The PDK used here is ASAP7 with modified .lib files: the timing, capacitance and power values were changed, while the .lef, .gds and wire RC files are unchanged. All results below are for the modified .lib, and differ from what the original PDK gives.

<file path="config.mk">
export PLATFORM = asap7
export DESIGN_NAME = mux_select_slice
export DESIGN_NICKNAME = d
export VERILOG_FILES = /design/src/rtl/mux_select_slice.sv
export SDC_FILE = /design/constraint.sdc
export NUM_CORES = 1
export LEC_CHECK = 0
export BUFFER_PORTS_ARGS = -buffer_cell BUFx3_ASAP7_75t_R
export CAP_MARGIN = 0
export CORE_AREA = 1 1 5.1 5.3
export CORNER = TC
export CTS_BUF_LIST = BUFx4_ASAP7_75t_R BUFx8_ASAP7_75t_R BUFx16f_ASAP7_75t_R
export DETAILED_ROUTE_END_ITERATION = 16
export DIE_AREA = 0 0 6.1 6.3
export REMOVE_ABC_BUFFERS = 1
export SYNTH_ARGS = -nofsm -noshare
export SYNTH_HDL_FRONTEND = slang
export SYNTH_SLANG_ARGS = --single-unit
export TC_NLDM_LIB_FILES = /design/modified/asap7sc7p5t_AO_RVT_TT_nldm_211120.lib /design/modified/asap7sc7p5t_INVBUF_RVT_TT_nldm_220122.lib /design/modified/asap7sc7p5t_OA_RVT_TT_nldm_211120.lib /design/modified/asap7sc7p5t_SIMPLE_RVT_TT_nldm_211120.lib /design/modified/asap7sc7p5t_SEQ_RVT_TT_nldm_220123.lib
export TNS_END_PERCENT = 50
</file>
<file path="constraint.sdc">
# times in ps, capacitances in fF
create_clock -name i_clk -period 90 [get_ports i_clk]
set_input_delay 0 -clock i_clk [delete_from_list [all_inputs] [get_ports i_clk]]
set_output_delay 0 -clock i_clk [all_outputs]
set_load 0.5 [all_outputs]
</file>
<file path="src/rtl/mux_select_slice.sv">
// Registered 4:1 + independent 2:1 mux slice with active-low enables and true/complement outputs.
// Latency: one cycle, new inputs every cycle; there is no handshake and no backpressure.
module mux_select_slice #(
    parameter int WIDTH = 1
) (
    input  logic             i_clk,
    input  logic             i_rst,
    input  logic [WIDTH-1:0] i_d0,
    input  logic [WIDTH-1:0] i_d1,
    input  logic [WIDTH-1:0] i_d2,
    input  logic [WIDTH-1:0] i_d3,
    input  logic             i_s0,
    input  logic             i_s1,
    input  logic             i_enb,
    input  logic [WIDTH-1:0] i_a0,
    input  logic [WIDTH-1:0] i_a1,
    input  logic             i_s,
    input  logic             i_enb2,
    output logic [WIDTH-1:0] o_y4,
    output logic [WIDTH-1:0] o_w4,
    output logic [WIDTH-1:0] o_y2,
    output logic [WIDTH-1:0] o_w2,
    output logic             o_sb
);

    logic [WIDTH-1:0] w_y4_nxt;
    logic [WIDTH-1:0] w_y2_nxt;

    logic [WIDTH-1:0] r_y4;
    logic [WIDTH-1:0] r_w4;
    logic [WIDTH-1:0] r_y2;
    logic [WIDTH-1:0] r_w2;
    logic             r_sb;

    // Enable is resolved before the select decode; an unknown select yields X in simulation.
    always_comb begin
        w_y4_nxt = '0;
        if (!i_enb) begin
            case ({i_s1, i_s0})
                2'b00:   w_y4_nxt = i_d0;
                2'b01:   w_y4_nxt = i_d1;
                2'b10:   w_y4_nxt = i_d2;
                2'b11:   w_y4_nxt = i_d3;
                default: w_y4_nxt = 'x;
            endcase
        end
    end

    always_comb begin
        w_y2_nxt = '0;
        if (!i_enb2) begin
            case (i_s)
                1'b0:    w_y2_nxt = i_a0;
                1'b1:    w_y2_nxt = i_a1;
                default: w_y2_nxt = 'x;
            endcase
        end
    end

    // Complements load from the same next value as the true outputs so a pair can never disagree.
    always_ff @(posedge i_clk) begin
        if (i_rst) begin
            r_y4 <= '0;
            r_w4 <= '1;
            r_y2 <= '0;
            r_w2 <= '1;
            r_sb <= 1'b1;
        end else begin
            r_y4 <= w_y4_nxt;
            r_w4 <= ~w_y4_nxt;
            r_y2 <= w_y2_nxt;
            r_w2 <= ~w_y2_nxt;
            r_sb <= ~i_s;
        end
    end

    assign o_y4 = r_y4;
    assign o_w4 = r_w4;
    assign o_y2 = r_y2;
    assign o_w2 = r_w2;
    assign o_sb = r_sb;

endmodule

</file>
<file path="asap7_excerpts/config.mk">
# Some lines of asap7/config.mk
# The design's config.mk overrides what is set with ?=.
export DONT_USE_CELLS          = *x1p*_ASAP7* *xp*_ASAP7*
export DONT_USE_CELLS          += SDF* ICG*
export PLACE_DENSITY ?= 0.60
export MIN_ROUTING_LAYER       ?= M2
export MIN_CLK_ROUTING_LAYER   ?= M4
export MAX_ROUTING_LAYER       ?= M7
</file>
<file path="asap7_excerpts/tech.lef">
# Some lines of asap7/lef/asap7_tech_1x_201209.lef
LAYER M2
  TYPE ROUTING ;
  DIRECTION HORIZONTAL ;
  WIDTH 0.018 ;
  PITCH 0.045 0.036 ;
END M2
LAYER M3
  TYPE ROUTING ;
  DIRECTION VERTICAL ;
  PITCH 0.036 ;
  WIDTH 0.018 ;
END M3
LAYER M4
  TYPE ROUTING ;
  DIRECTION HORIZONTAL ;
  PITCH 0.048 ;
  WIDTH 0.024 ;
END M4
LAYER M5
  TYPE ROUTING ;
  DIRECTION VERTICAL ;
  PITCH 0.048 ;
  WIDTH 0.024 ;
END M5
LAYER M6
  TYPE ROUTING ;
  DIRECTION HORIZONTAL ;
  PITCH 0.064 ;
  WIDTH 0.032 ;
END M6
LAYER M7
  TYPE ROUTING ;
  DIRECTION VERTICAL ;
  PITCH 0.064 ;
  WIDTH 0.032 ;
  TYPE ROUTING ;
  DIRECTION VERTICAL ;
END M7
# Some lines of asap7/lef/asap7sc7p5t_28_R_1x_220121a.lef
SITE asap7sc7p5t
  CLASS CORE ;
  SIZE 0.054 BY 0.270 ;
END asap7sc7p5t
</file>
<file path="asap7_excerpts/setRC.tcl">
# Some lines of asap7/setRC.tcl
# kohm/um and fF/um, for estimates until the routed wires are extracted.
set_layer_rc -layer M2 -resistance 4.62311E-02 -capacitance 1.84542E-01
set_layer_rc -layer M3 -resistance 3.63251E-02 -capacitance 1.53955E-01
set_layer_rc -layer M4 -resistance 2.03083E-02 -capacitance 1.89434E-01
set_layer_rc -layer M5 -resistance 1.93005E-02 -capacitance 1.71593E-01
set_layer_rc -layer M6 -resistance 1.18619E-02 -capacitance 1.76146E-01
set_layer_rc -layer M7 -resistance 1.25311E-02 -capacitance 1.47030E-01
set_wire_rc -signal -resistance 3.23151E-02 -capacitance 1.73323E-01
set_wire_rc -clock -resistance 5.13971E-02 -capacitance 1.44549E-01
</file>
<file path="asap7_excerpts/modified/cells.lib">
/* Modified .lib (not the original ASAP7 values) */
/* An excerpt, not the whole library; the values are the modified ones that the flow read. Cells:
   for some kinds of gate, the type with the most total area after synthesis of run 1. Some cells of
   the worst setup path after layout of run 1 are included. Delay tables are given for some arcs of
   that path, cut to the rows and columns near its slews and loads. Further tables are examples,
   with their first few index points only. All files have the units and conditions of the first.
   Other cells, attributes and tables are omitted. */
/* /design/modified/asap7sc7p5t_AO_RVT_TT_nldm_211120.lib (modified) */
library (asap7sc7p5t_AO_RVT_TT_nldm_211120) {
  delay_model : table_lookup;
  capacitive_load_unit (1,ff);
  leakage_power_unit : "1pW";
  time_unit : "1ps";
  voltage_unit : "1V";
  nom_voltage : 0.7;
  lu_table_template (delay_template_7x7_x1) {
    variable_1 : input_net_transition;
    variable_2 : total_output_net_capacitance;
  }
  cell (AO21x1_ASAP7_75t_R) {
    area : 0.08748;
    leakage_power () {
      value : 200.199;
    }
    pin (Y) {
      direction : output;
      function : "(A1 * A2) + (B)";
      timing () {
        related_pin : "A1";
        timing_sense : positive_unate;
        timing_type : combinational;
        cell_rise (delay_template_7x7_x1) {
          index_1 ("5, 10");
          index_2 ("0.72, 1.44, 2.88");
          values ( \
            "16.9968, 20.3328, 26.3947", \
            "18.1262, 21.4606, 27.5169" \
          );
        }
      }
    }
    pin (A1) {
      direction : input;
      capacitance : 0.44482;
      rise_capacitance : 0.44482;
      fall_capacitance : 0.437983;
    }
    pin (A2) {
      direction : input;
      capacitance : 0.456016;
      rise_capacitance : 0.456016;
      fall_capacitance : 0.455688;
    }
    pin (B) {
      direction : input;
      capacitance : 0.45659;
      rise_capacitance : 0.451608;
      fall_capacitance : 0.45659;
    }
  }
}
/* /design/modified/asap7sc7p5t_INVBUF_RVT_TT_nldm_220122.lib (modified) */
library (asap7sc7p5t_INVBUF_RVT_TT_nldm_211120) {
  lu_table_template (delay_template_7x7_x1) {
    variable_1 : input_net_transition;
    variable_2 : total_output_net_capacitance;
  }
  power_lut_template (power_template_7x7_x1) {
    variable_1 : input_transition_time;
    variable_2 : total_output_net_capacitance;
  }
  cell (BUFx3_ASAP7_75t_R) {
    area : 0.08748;
    pin (Y) {
      direction : output;
      function : "A";
      timing () {
        related_pin : "A";
        timing_sense : positive_unate;
        timing_type : combinational;
        cell_rise (delay_template_7x7_x1) {
          index_1 ("10, 20");
          index_2 ("1.44, 2.88, 5.76");
          values ( \
            "18.9899, 21.6484, 26.3312", \
            "22.6432, 25.2754, 29.9267" \
          );
        }
      }
    }
    pin (A) {
      direction : input;
      capacitance : 0.516264;
      rise_capacitance : 0.516264;
      fall_capacitance : 0.516244;
    }
  }
  cell (INVx1_ASAP7_75t_R) {
    area : 0.04374;
    leakage_power () {
      value : 71.1107;
    }
    pin (Y) {
      direction : output;
      function : "!A";
      timing () {
        related_pin : "A";
        timing_sense : negative_unate;
        timing_type : combinational;
        cell_rise (delay_template_7x7_x1) {
          index_1 ("10, 20, 40");
          index_2 ("0.72, 1.44");
          values ( \
            "14.4409, 19.2824", \
            "19.2447, 25.3459", \
            "26.0452, 34.3597" \
          );
        }
      }
      internal_power () {
        related_pin : "A";
        rise_power (power_template_7x7_x1) {
          index_1 ("5, 10");
          index_2 ("0.72, 1.44");
          values ( \
            "0.0923978, 0.0948153", \
            "0.0883401, 0.0906209" \
          );
        }
      }
    }
    pin (A) {
      direction : input;
      capacitance : 0.638526;
      rise_capacitance : 0.638526;
      fall_capacitance : 0.638236;
    }
  }
}
/* /design/modified/asap7sc7p5t_OA_RVT_TT_nldm_211120.lib (modified) */
library (asap7sc7p5t_OA_RVT_TT_nldm_211120) {
  lu_table_template (delay_template_7x7_x1) {
    variable_1 : input_net_transition;
    variable_2 : total_output_net_capacitance;
  }
  cell (OA21x2_ASAP7_75t_R) {
    area : 0.10206;
    leakage_power () {
      value : 339.64;
    }
    pin (Y) {
      direction : output;
      function : "(A1 * B) + (A2 * B)";
      timing () {
        related_pin : "A1";
        timing_sense : positive_unate;
        timing_type : combinational;
        cell_rise (delay_template_7x7_x1) {
          index_1 ("5, 10, 20");
          index_2 ("1.44, 2.88, 5.76");
          values ( \
            "22.928, 26.9368, 33.8947", \
            "24.5812, 28.5873, 35.5366", \
            "28.1796, 32.1248, 39.0863" \
          );
        }
      }
    }
    pin (A1) {
      direction : input;
      capacitance : 0.443747;
      rise_capacitance : 0.437716;
      fall_capacitance : 0.443747;
    }
    pin (A2) {
      direction : input;
      capacitance : 0.467913;
      rise_capacitance : 0.467139;
      fall_capacitance : 0.467913;
    }
    pin (B) {
      direction : input;
      capacitance : 0.458123;
      rise_capacitance : 0.458123;
      fall_capacitance : 0.452089;
    }
  }
}
/* /design/modified/asap7sc7p5t_SIMPLE_RVT_TT_nldm_211120.lib (modified) */
library (asap7sc7p5t_SIMPLE_RVT_TT_nldm_211120) {
  lu_table_template (delay_template_7x7_x1) {
    variable_1 : input_net_transition;
    variable_2 : total_output_net_capacitance;
  }
  power_lut_template (power_template_7x7_x1) {
    variable_1 : input_transition_time;
    variable_2 : total_output_net_capacitance;
  }
  cell (NAND2x1_ASAP7_75t_R) {
    area : 0.08748;
    leakage_power () {
      value : 120.431;
    }
    pin (Y) {
      direction : output;
      function : "(!A) + (!B)";
      timing () {
        related_pin : "A";
        timing_sense : negative_unate;
        timing_type : combinational;
        cell_rise (delay_template_7x7_x1) {
          index_1 ("5, 10, 20");
          index_2 ("0.72, 1.44, 2.88");
          values ( \
            "16.0845, 20.679, 29.6403", \
            "18.7434, 23.4887, 32.4201", \
            "24.4136, 29.0695, 38.1116" \
          );
        }
      }
      internal_power () {
        related_pin : "B";
        rise_power (power_template_7x7_x1) {
          index_1 ("5, 10, 20");
          index_2 ("0.72, 1.44, 2.88");
          values ( \
            "0.207468, 0.215721, 0.222405", \
            "0.199306, 0.205772, 0.213251", \
            "0.191231, 0.196151, 0.203604" \
          );
        }
      }
    }
    pin (A) {
      direction : input;
      capacitance : 0.782245;
      rise_capacitance : 0.782245;
      fall_capacitance : 0.753637;
    }
    pin (B) {
      direction : input;
      capacitance : 0.782361;
      rise_capacitance : 0.781186;
      fall_capacitance : 0.782361;
    }
  }
  cell (NOR3x1_ASAP7_75t_R) {
    area : 0.16038;
    leakage_power () {
      value : 129.287;
    }
    pin (Y) {
      direction : output;
      function : "(!A * !B * !C)";
      timing () {
        related_pin : "A";
        timing_sense : negative_unate;
        timing_type : combinational;
        cell_rise (delay_template_7x7_x1) {
          index_1 ("5, 10, 20");
          index_2 ("0.72, 1.44, 2.88");
          values ( \
            "9.25498, 12.2726, 18.1342", \
            "10.6152, 13.7165, 19.5346", \
            "13.036, 16.6025, 22.4454" \
          );
        }
      }
    }
    pin (A) {
      direction : input;
      capacitance : 1.18426;
      rise_capacitance : 1.18426;
      fall_capacitance : 1.18148;
    }
    pin (B) {
      direction : input;
      capacitance : 1.15039;
      rise_capacitance : 1.10427;
      fall_capacitance : 1.15039;
    }
    pin (C) {
      direction : input;
      capacitance : 1.11168;
      rise_capacitance : 1.06069;
      fall_capacitance : 1.11168;
    }
  }
  cell (OR3x1_ASAP7_75t_R) {
    area : 0.08748;
    leakage_power () {
      value : 133.362;
    }
    pin (Y) {
      direction : output;
      function : "(A) + (B) + (C)";
      timing () {
        related_pin : "A";
        timing_sense : positive_unate;
        timing_type : combinational;
        cell_rise (delay_template_7x7_x1) {
          index_1 ("5, 10");
          index_2 ("0.72, 1.44");
          values ( \
            "14.103, 17.3469", \
            "15.8792, 19.117" \
          );
        }
      }
    }
    pin (A) {
      direction : input;
      capacitance : 0.455462;
      rise_capacitance : 0.455462;
      fall_capacitance : 0.453847;
    }
    pin (B) {
      direction : input;
      capacitance : 0.425858;
      rise_capacitance : 0.417142;
      fall_capacitance : 0.425858;
    }
    pin (C) {
      direction : input;
      capacitance : 0.426078;
      rise_capacitance : 0.416549;
      fall_capacitance : 0.426078;
    }
  }
}
/* /design/modified/asap7sc7p5t_SEQ_RVT_TT_nldm_220123.lib (modified) */
library (asap7sc7p5t_SEQ_RVT_TT_nldm_220123) {
  lu_table_template (delay_template_7x7) {
    variable_1 : input_net_transition;
    variable_2 : total_output_net_capacitance;
  }
  power_lut_template (passive_power_template_7x1) {
    variable_1 : input_transition_time;
  }
  cell (DFFHQNx1_ASAP7_75t_R) {
    area : 0.2916;
    leakage_power () {
      value : 558.261;
    }
    pin (QN) {
      direction : output;
      function : "IQN";
      timing () {
        related_pin : "CLK";
        timing_sense : non_unate;
        timing_type : rising_edge;
        cell_fall (delay_template_7x7) {
          index_1 ("10, 20");
          index_2 ("0.72, 1.44");
          values ( \
            "61.7472, 68.6001", \
            "66.0328, 72.8876" \
          );
        }
      }
    }
    pin (CLK) {
      direction : input;
      capacitance : 0.427262;
      rise_capacitance : 0.42702;
      fall_capacitance : 0.427262;
      internal_power () {
        when : "(!D * !QN)";
        fall_power (passive_power_template_7x1) {
          index_1 ("5, 10, 20");
          values ( \
            "0.395948, 0.393579, 0.389509" \
          );
        }
      }
    }
    pin (D) {
      direction : input;
      capacitance : 0.50294;
      rise_capacitance : 0.50294;
      fall_capacitance : 0.500135;
    }
    ff (IQN,IQNN) {
      clocked_on : "CLK";
      next_state : "!D";
    }
  }
}
</file>
# results with the modified .lib
# == Use of the excerpt's cells after synthesis of run 1 ==
# synth_cells_by_type
lib_cell,n,area_um2
DFFHQNx1,5,1.458
INVx1,10,0.437
NAND2x1,3,0.262
OA21x2,2,0.204
OR3x1,2,0.175
NOR3x1,1,0.160
AO21x1,1,0.087
other types (4),4,0.481
all cells,28,3.266

# == Cell delays on the worst setup path of the routed design of run 1 ==
# Loads are pin plus wire capacitance. Wire resistance can move a delay away from a plain table lookup.
# layout_path_start
path_kind,reg2out
launch_clock_arrival_ps,49.5
# layout_path_arcs
lib_cell,pins,edge_in_out,wire_delay_in_ps,input_transition_ps,load_fF,cell_delay_ps,t_out_ps
DFFHQNx1,CLK -> QN,rise -> fall,0.0,12.0,0.69,62.3,111.7
INVx1,A -> Y,fall -> rise,0.0,23.6,0.53,18.7,130.5
BUFx3,A -> Y,rise -> rise,0.0,19.5,0.69,21.1,151.6
# layout_capture
t_arrival_ps,151.7
required_ps,90.0
slack_ps,-61.7

# results with the modified .lib
==> results.py, run 1 <==
metrics = {
    "global_route": {
        "grt_use_total": 0.0302,
        "grt_max_degree": 5,
        "grt_pass1_vias": 389,
        "overflow": 0,
        "grt_pass1_wl_um": 137,
    },
    "routing": {
        "dr.first_iter.drc_count": 2,
        "firstDrtPassIters": 2,
        "post_drt_wl_per_cell_um": 0.717,
        "drtAntennaViolNets": 0,
        "drc": 0,
        "viasPerCell": 3.36,
        "wl_um": 71,
        "num_vias": 333,
    },
    "worst_setup_path": {
        "endpoint_kind": "output pin",
        "crit_fanout": 1,
        "crit_chain": "INVx1 -> BUFx3",
        "worstSetupPathType": "reg2out",
        "critPathLaunchType": "flip-flop",
        "crit_start": "o_w4",
        "cp_slowest_cell": "DFFHQNx1",
        "worstPathArrival_ps": 152,
        "critPathRequiredTime_ps": 90,
        "slowest_delay_ps": 62,
    },
    "clock_network": {
        "cts_setup_buffers": 0,
        "cts_buffers": 3,
        "postCtsResizedCells": 0,
        "clk_path_buf_depth": 2,
        "h-tree-depth": 1,
        "cts_root_buffer": "BUFx4",
        "tritoncts": "done",
        "cts.sinks": 5,
        "clk_pin_slew_worst_paths_ps": 12,
    },
    "cells_and_area": {
        "multiInputGateArea_um2": 1.37,
        "nets": 83,
        "layout_commonest_cell": "BUFx3",
        "drive_above_1_share": 0.652,
        "mostFrequentLayoutCells": "BUFx3 (19), BUFx2 (18), INVx1 (10), DFFHQNx1 (5), BUFx4 (4)",
        "design_area_um2": 7.52,
        "ff_latch_area_um2": 1.46,
        "syn2layout_area_growth_pct": 130,
        "antenna_cells": 0,
        "nFillCells": 91,
    },
    "yosys": {
        "synth_seq_area_share": 0.446,
        "mappedNetlistArea_um2": 3.27,
        "yosys-top-cells-area": "DFFHQNx1 (45%), INVx1 (13%), NAND2x1 (8.0%), OA21x2 (6.3%), OR3x1 (5.4%)",
        "synth-seq-cells": 5,
        "avgSynthCellArea_um2": 0.117,
        "synthDistinctLibCells": 11,
        "yosys_warnings": 1,
        "synth_top_area_share": 0.446,
        "syn_inst": 28,
        "synth_top_area_cell": "DFFHQNx1",
    },
    "worst_hold_path": {
        "hold_class": "in2reg",
        "holdPathEnd": "o_w4",
        "hold_start": "i_d3",
        "holdPathStages": 4,
    },
    "timing": {
        "finalMaxSlewViolations": 0,
        "fin_tns_setup_ps": -306,
        "fin_crit_sh": 1.69,
        "worst_pin_slew_ps": 23.6,
        "min_period_ps": 152,
        "relSlewSlack": 0.926,
        "hold_violations": 0,
        "setup_viol": 5,
        "final.setup.worst_slack_ps": -61.7,
        "fmax_mhz": 6590,
        "grt_setup_unrepaired": "yes",
    },
    "run": {
        "maxCapViolCount": 0,
    },
    "floorplan": {
        "io_pins": 18,
        "coreArea_um2": 16.4,
        "die_area_um2": 38.4,
        "die_x_um": 6.10,
        "num_rows": 15,
        "start_util": 0.199,
        "die_height_um": 6.30,
    },
    "placed_design": {
        "routabilityCongestion": 0.466,
        "dp_hpwl_um": 54,
        "placed_cell_area_um2": 5.80,
        "io_buffers": 17,
        "pre_cts_ws_ps": -23.1,
    },
    "pwr": {
        "power.density_mw_per_mm2": 29500,
        "ir_drop_mv": 5.03,
        "leakage_nw": 14.6,
    },
    "status": {
        "violations": "negative setup slack",
        "status": "finished, violations left",
    },
}
## final cells by class
class,count,share of cell area
Inverter,10,0.0581
Timing Repair Buffer,37,0.395
Sequential cell,5,0.194
Tap cell,30,0.116
Multi-Input combinational cell,13,0.182
Clock buffer,4,0.0543
## metrics by stage
step / power (mW) / hold WS (ps) / instances / utilization
final: 0.222 / 3.59 / 99 / 0.459
after global routing: 0.228 / 7.45 / 99 / 0.459
after CTS: 0.223 / 3.37 / 99 / 0.459
after detailed placement: 0.0870 / 14.4 / 77 / 0.354
after global placement: 0.0867 / 14.3 / 77 / 0.354
after floorplan: 0.0617 / -6.17 / 28 / -
## per-layer routing
metal	GRT usage	wire length, µm	vias to the layer above	part of all wire
M3	0.0496	28	20	0.39
M6	0	0	0	0
M7	0	0	-	0
M2	0.0471	24	137	0.34
M1	-	-	166	-
M5	0.0424	9	2	0.13
M4	0.0126	8	8	0.11
## flip-flops by register name, summed over array words and instances, names as in the netlist
signal,flops
o_y2,1
o_y4,1
o_w4,1
o_sb,1
o_w2,1
## how the worst max path moves through the flow
stage               endpoint  depth (start not counted)
floorplan               o_w4                          3
detailed placement      o_w4                          4
global placement        o_w4                          4
CTS                     o_w4                          2
global route            o_y4                          2
finish                  o_w4                          2
## critical path, delay by kind of cell (launching register included)
| kind | cells | cell delay (ps) |
|---|---|---|
| DFF | 1 | 62 |
| buffers and inverters | 2 | 40 |
## synth_stat cells, drive strengths merged
| cell type | count |
|---|---|
| OA21 | 2 |
| NAND2 | 3 |
| DFFHQN | 5 |
| OR3 | 3 |
| AO21 | 1 |
| NOR3 | 1 |
| INV | 10 |
| NOR2 | 1 |
| OA22 | 1 |
| OAI22 | 1 |
## power by group
part	internal, mW	switching [mW]
Clock	0.0965	0.0241
Combinational	0.0381	0.0139
Sequential	0.0481	0.000860
## cell families after synthesis
family,Yosys count,synth area share
AND/OR/NAND/NOR,8,0.241
AO/OA/AOI/OAI,5,0.179
flip-flops,5,0.446
buffers and inverters,10,0.134
## what timing repair did
action | CTS | global route
setup endpoints to repair | 5 | 5
hold buffers | 18 | 0
gates cloned | 0 | 0
endpoints found under the hold margin | 5 | 0
No activity file was read; power rests on OpenSTA's default activity.
==> run 2: changes to the inputs <==
--- a/config.mk
+++ b/config.mk
@@ -12,6 +12,7 @@
 export CTS_BUF_LIST = BUFx4_ASAP7_75t_R BUFx8_ASAP7_75t_R BUFx16f_ASAP7_75t_R
 export DETAILED_ROUTE_END_ITERATION = 16
 export DIE_AREA = 0 0 6.1 6.3
+export GPL_TIMING_DRIVEN = 0
 export REMOVE_ABC_BUFFERS = 1
 export SYNTH_ARGS = -nofsm -noshare
 export SYNTH_HDL_FRONTEND = slang
==> constraint.sdc (replaced) <==
# times in ps, capacitances in fF
create_clock -name i_clk -period 174 [get_ports i_clk]
set_input_delay 0 -clock i_clk [delete_from_list [all_inputs] [get_ports i_clk]]
set_output_delay 0 -clock i_clk [all_outputs]
set_load 0.5 [all_outputs]
# results with the modified .lib
==> run 2 against run 1 <==
  * The flow now finishes without violations
  * Core utilization decreased by 2.4 points
  * Power decreased by 50%
  * Non-clock buffer count is 5 lower
  * Final cell count shrank 5.1%
  * Wire length fell by 7.0%
  * Clock power shrank 49%
  * Hold slack worse by 2.2 ps
  * Global-route usage down 0.21 points
  * Sequential cell count did not move
  * Design area down 5.2%
  * Count of clock-buffer cells in the layout unchanged
  * Die area unchanged
  * Largest cell class unchanged
==> results.py, run 2 (synthesis gave the netlist of run 1 again) <==
metrics = {
    "status": {
        "status": "completed",
    },
    "run": {
        "maxCapViolCount": 0,
    },
    "floorplan": {
        "coreArea_um2": 16.4,
        "die_height_um": 6.30,
        "die_x_um": 6.10,
        "num_rows": 15,
        "io_pins": 18,
        "start_util": 0.199,
        "die_area_um2": 38.4,
    },
    "placed_design": {
        "dp_hpwl_um": 51.2,
        "routabilityCongestion": 0.466,
        "io_buffers": 17,
        "dp.cells": 75,
        "pre_cts_ws_ps": 60.1,
    },
    "timing": {
        "worst_pin_slew_ps": 23.7,
        "grt_setup_unrepaired": "no",
        "final.setup.worst_slack_ps": 22.9,
        "fin_tns_setup_ps": 0,
        "hold_violations": 0,
        "min_period_ps": 151,
        "setup_viol": 0,
        "finalMaxSlewViolations": 0,
        "fin_crit_sh": 0.868,
        "relSlewSlack": 0.926,
        "fmax_mhz": 6620,
    },
    "worst_setup_path": {
        "critPathRequiredTime_ps": 174,
        "path_depth": 2,
        "worstSetupPathType": "reg2out",
        "critPathLaunchType": "flip-flop",
        "path_buf_inv": 2,
        "critical_path.top_delay_family": "flip-flops",
        "cp-endpoint": "o_w2",
        "crit_chain": "INVx1 -> BUFx3",
        "crit_start": "o_w2",
        "cp_slowest_cell": "DFFHQNx1",
        "endpoint_kind": "output pin",
        "worstPathArrival_ps": 151,
        "slowest_delay_ps": 62,
        "crit_fanout": 1,
    },
    "cells_and_area": {
        "mostFrequentLayoutCells": "BUFx3 (17), BUFx2 (15), INVx1 (10), DFFHQNx1 (5), BUFx4 (4)",
        "nets": 78,
        "layout_commonest_cell": "BUFx3",
        "layout.cells.non_filler": 94,
        "syn2layout_area_growth_pct": 118,
        "nFillCells": 96,
        "antenna_cells": 0,
        "drive_above_1_share": 0.625,
    },
    "clock_network": {
        "clk_pin_slew_worst_paths_ps": 12,
        "postCtsResizedCells": 0,
        "tritoncts": "done",
        "h-tree-depth": 1,
        "holdBufCountCts": 15,
        "cts.sinks": 5,
        "cts_setup_buffers": 0,
        "cts_buffers": 3,
        "clk_path_buf_depth": 2,
        "cts_root_buffer": "BUFx4",
    },
    "global_route": {
        "overflow": 0,
        "busiest_layer": "M3",
        "grt_pass1_vias": 391,
        "grt_use_total": 0.0281,
        "use_m3": 0.0472,
        "grt_use_m4": 0.0161,
        "grt_pass1_wl_um": 128,
        "m2_usage": 0.0389,
        "grt_max_degree": 6,
    },
    "routing": {
        "wl_um": 66,
        "firstDrtPassIters": 4,
        "drc": 0,
        "dr.first_iter.drc_count": 3,
        "drtAntennaViolNets": 0,
        "viasPerCell": 3.49,
        "post_drt_wl_per_cell_um": 0.702,
        "num_vias": 328,
    },
    "pwr": {
        "power.density_mw_per_mm2": 15500,
        "power_mw": 0.111,
        "leakage_nw": 14.0,
        "ir_drop_mv": 2.46,
    },
    "worst_hold_path": {
        "hold_class": "in2reg",
    },
}
==> run 2: cell count changes in the layout (fill, tap and decap cells not counted) <==
| cell | change |
|---|---|
| BUFx2 | -3 |
| BUFx3 | -2 |
==> run 2: power breakdown <==
group	internal [mW]	total (mW)	switching, mW	leakage [nW]
sequential	0.0249	0.0254	0.000450	2.69
combinational	0.0172	0.0240	0.00673	10.1
clock	0.0499	0.0616	0.0117	1.17
==> run 2: worst min-delay path: cells and delay by family <==
kind / cells / cell delay, ps
AO/OA/AOI/OAI: 2 / 49
buffers and inverters: 1 / 17
==> run 2: cell type report <==
class	instances	area (µm²)	share of cell area
repair buffers	32	2.58	0.362
flip-flops and latches	5	1.46	0.204
multi-input cells	13	1.37	0.192
well taps	30	0.875	0.123
inverters	10	0.437	0.0613
clock buffers	4	0.408	0.0573
==> run 2: worst min-delay path by stage <==
stage            to    from  cells past startpoint
2_1_floorplan  o_y2   i_rst                      1
3_3_place_gp   o_y2  i_enb2                      2
3_5_place_dp   o_y2  i_enb2                      2
4_1_cts        o_w4    i_s0                      3
5_1_grt        o_w4    i_s0                      3
6_report       o_w4    i_s0                      3
==> run 2: routing by layer <==
layer  routed length (µm)  vias up
M7                      0        -
M6                      0        0
M5                      9        0
M4                     12        9
M3                     27       23
M2                     17      140
M1                      -      156
==> run 2: stage by stage <==
stage               area (µm²)   util  hold slack [ps]
finish                    7.13  0.435             1.44
global route              7.13  0.435             2.11
CTS                       7.13  0.435            0.619
detailed placement        5.63  0.343             14.9
global placement          5.63  0.343             14.5
floorplan                 3.27      -            -6.17
==> run 3: changes to the inputs <==
--- a/config.mk
+++ b/config.mk
@@ -14,6 +14,7 @@
 export DIE_AREA = 0 0 6.1 6.3
 export GPL_TIMING_DRIVEN = 0
 export REMOVE_ABC_BUFFERS = 1
+export SKIP_CTS_REPAIR_TIMING = 1
 export SYNTH_ARGS = -nofsm -noshare
 export SYNTH_HDL_FRONTEND = slang
 export SYNTH_SLANG_ARGS = --single-unit
==> constraint.sdc (replaced) <==
# times in ps, capacitances in fF
create_clock -name i_clk -period 180 [get_ports i_clk]
set_input_delay 0 -clock i_clk [delete_from_list [all_inputs] [get_ports i_clk]]
set_output_delay 0 -clock i_clk [all_outputs]
set_load 0.5 [all_outputs]
# results with the modified .lib
==> run 3 against run 2 <==
  * Die area did not move
  * Sequential cell count did not move
  * Critical path depth did not move
  * Via count fell by 2.1%
  * Wire length fell by 3.0%
  * Hold slack got worse by 0.95 ps
  * First-iteration DRC count fell by 33%
  * Sequential share of layout area rose by 0.43 points
  * Largest power group unchanged
  * Combinational power fell by 7%
  * Largest cell class unchanged
  * Power fell by 4.1%
==> results.py, run 3 (synthesis gave the netlist of run 1 again) <==
metrics = {
    "timing": {
        "finalMaxSlewViolations": 0,
        "final.setup.worst_slack_ps": 29.0,
        "relSlewSlack": 0.926,
        "fmax_mhz": 6620,
        "setup_viol": 0,
        "min_period_ps": 151,
        "worst_pin_slew_ps": 23.7,
        "grt_setup_unrepaired": "no",
        "timing.hold.ws_ps": 0.492,
        "hold_violations": 0,
        "fin_tns_setup_ps": 0,
        "fin_crit_sh": 0.839,
    },
    "floorplan": {
        "die_x_um": 6.10,
        "coreArea_um2": 16.4,
        "start_util": 0.199,
        "io_pins": 18,
        "die_height_um": 6.30,
        "die_area_um2": 38.4,
        "num_rows": 15,
    },
    "global_route": {
        "busiest_layer": "M5",
        "grt_pass1_wl_um": 94,
        "grt_max_degree": 6,
        "m2_usage": 0.0337,
        "grt_use_total": 0.0221,
        "overflow": 0,
        "grt_use_m4": 0.0218,
        "use_m3": 0.0220,
        "grt_pass1_vias": 280,
    },
    "worst_setup_path": {
        "cp_slowest_cell": "DFFHQNx1",
        "endpoint_kind": "output pin",
        "critPathRequiredTime_ps": 180,
        "crit_chain": "INVx1 -> BUFx3",
        "worstSetupPathType": "reg2out",
        "crit_fanout": 1,
        "slowest_delay_ps": 62,
        "critPathLaunchType": "flip-flop",
        "path_buf_inv": 2,
        "critical_path.top_delay_family": "flip-flops",
        "worstPathArrival_ps": 151,
        "path_depth": 2,
    },
    "routing": {
        "viasPerCell": 3.49,
        "post_drt_wl_per_cell_um": 0.696,
        "drc": 0,
        "wl_um": 64,
        "num_vias": 321,
        "dr.first_iter.drc_count": 2,
        "drtAntennaViolNets": 0,
        "firstDrtPassIters": 4,
    },
    "cells_and_area": {
        "utilization": 0.426,
        "syn2layout_area_growth_pct": 114,
        "antenna_cells": 0,
        "nets": 76,
        "mostFrequentLayoutCells": "BUFx3 (17), BUFx2 (13), INVx1 (10), DFFHQNx1 (5), BUFx4 (4)",
        "nFillCells": 97,
        "layout_commonest_cell": "BUFx3",
        "design_area_um2": 6.98,
        "drive_above_1_share": 0.613,
    },
    "worst_hold_path": {
        "holdPathStages": 3,
        "hold_class": "in2reg",
    },
    "clock_network": {
        "h-tree-depth": 1,
        "tritoncts": "done",
        "clk_pin_slew_worst_paths_ps": 12,
        "clk_path_buf_depth": 2,
        "cts.sinks": 5,
        "cts_buffers": 3,
        "cts_root_buffer": "BUFx4",
    },
    "pwr": {
        "power.internal_mw": 0.0883,
        "leakage_nw": 13.4,
        "power.density_mw_per_mm2": 15200,
        "p_clk_frac": 0.559,
        "pwr-share-seq": 0.231,
        "switching_share": 0.169,
        "ir_drop_mv": 2.34,
        "pwr-share-comb": 0.210,
        "switchingPower_mw": 0.0180,
    },
    "placed_design": {
        "placed_cell_area_um2": 5.63,
        "pre_cts_ws_ps": 66.1,
        "io_buffers": 17,
        "routabilityCongestion": 0.466,
        "dp_hpwl_um": 51.2,
    },
    "status": {
        "status": "completed",
    },
    "run": {
        "maxCapViolCount": 0,
    },
}
[run 3: cell types whose count changed in the layout (fill, tap and decap cells not counted), sizes merged]
cell / previous run / this run
BUF: 36 / 34
[run 3: layout make-up]
cell class / instances / area, µm² / share of cell area
Clock buffer: 4 / 0.408 / 0.0585
Inverter: 10 / 0.437 / 0.0626
Multi-Input combinational cell: 13 / 1.37 / 0.196
Sequential cell: 5 / 1.46 / 0.209
Tap cell: 30 / 0.875 / 0.125
Timing Repair Buffer: 30 / 2.43 / 0.349
[run 3: tightest hold or removal path: stages]
cell and delay, ps:
BUFx2 15, BUFx3 17, OR3x2 16
[run 3: worst paths after layout]
kind	start	endpoint	slack (ps)
max	o_w2	o_w2	29
min	i_enb2	o_w2	0.5
[run 3: layer usage]
metal  routed length (µm)  part of all wire
M7                      0                 0
M6                      0                 0
M5                      9              0.14
M4                     12              0.19
M3                     25              0.39
M2                     17              0.27
[run 3: power groups by stage]
stage	registers, mW	logic (mW)	clock network (mW)
2_1_floorplan	0.0250	0.00581	0
3_3_place_gp	0.0251	0.0171	0
3_5_place_dp	0.0251	0.0173	0
4_1_cts	0.0245	0.0173	0.0600
5_1_grt	0.0246	0.0234	0.0618
6_report	0.0245	0.0224	0.0594
[run 3: per-stage QoR]
stage               power (mW)  std cells
floorplan               0.0309         28
global placement        0.0422         75
detailed placement      0.0424         75
CTS                      0.102         79
global route             0.110         92
finish                   0.106         92
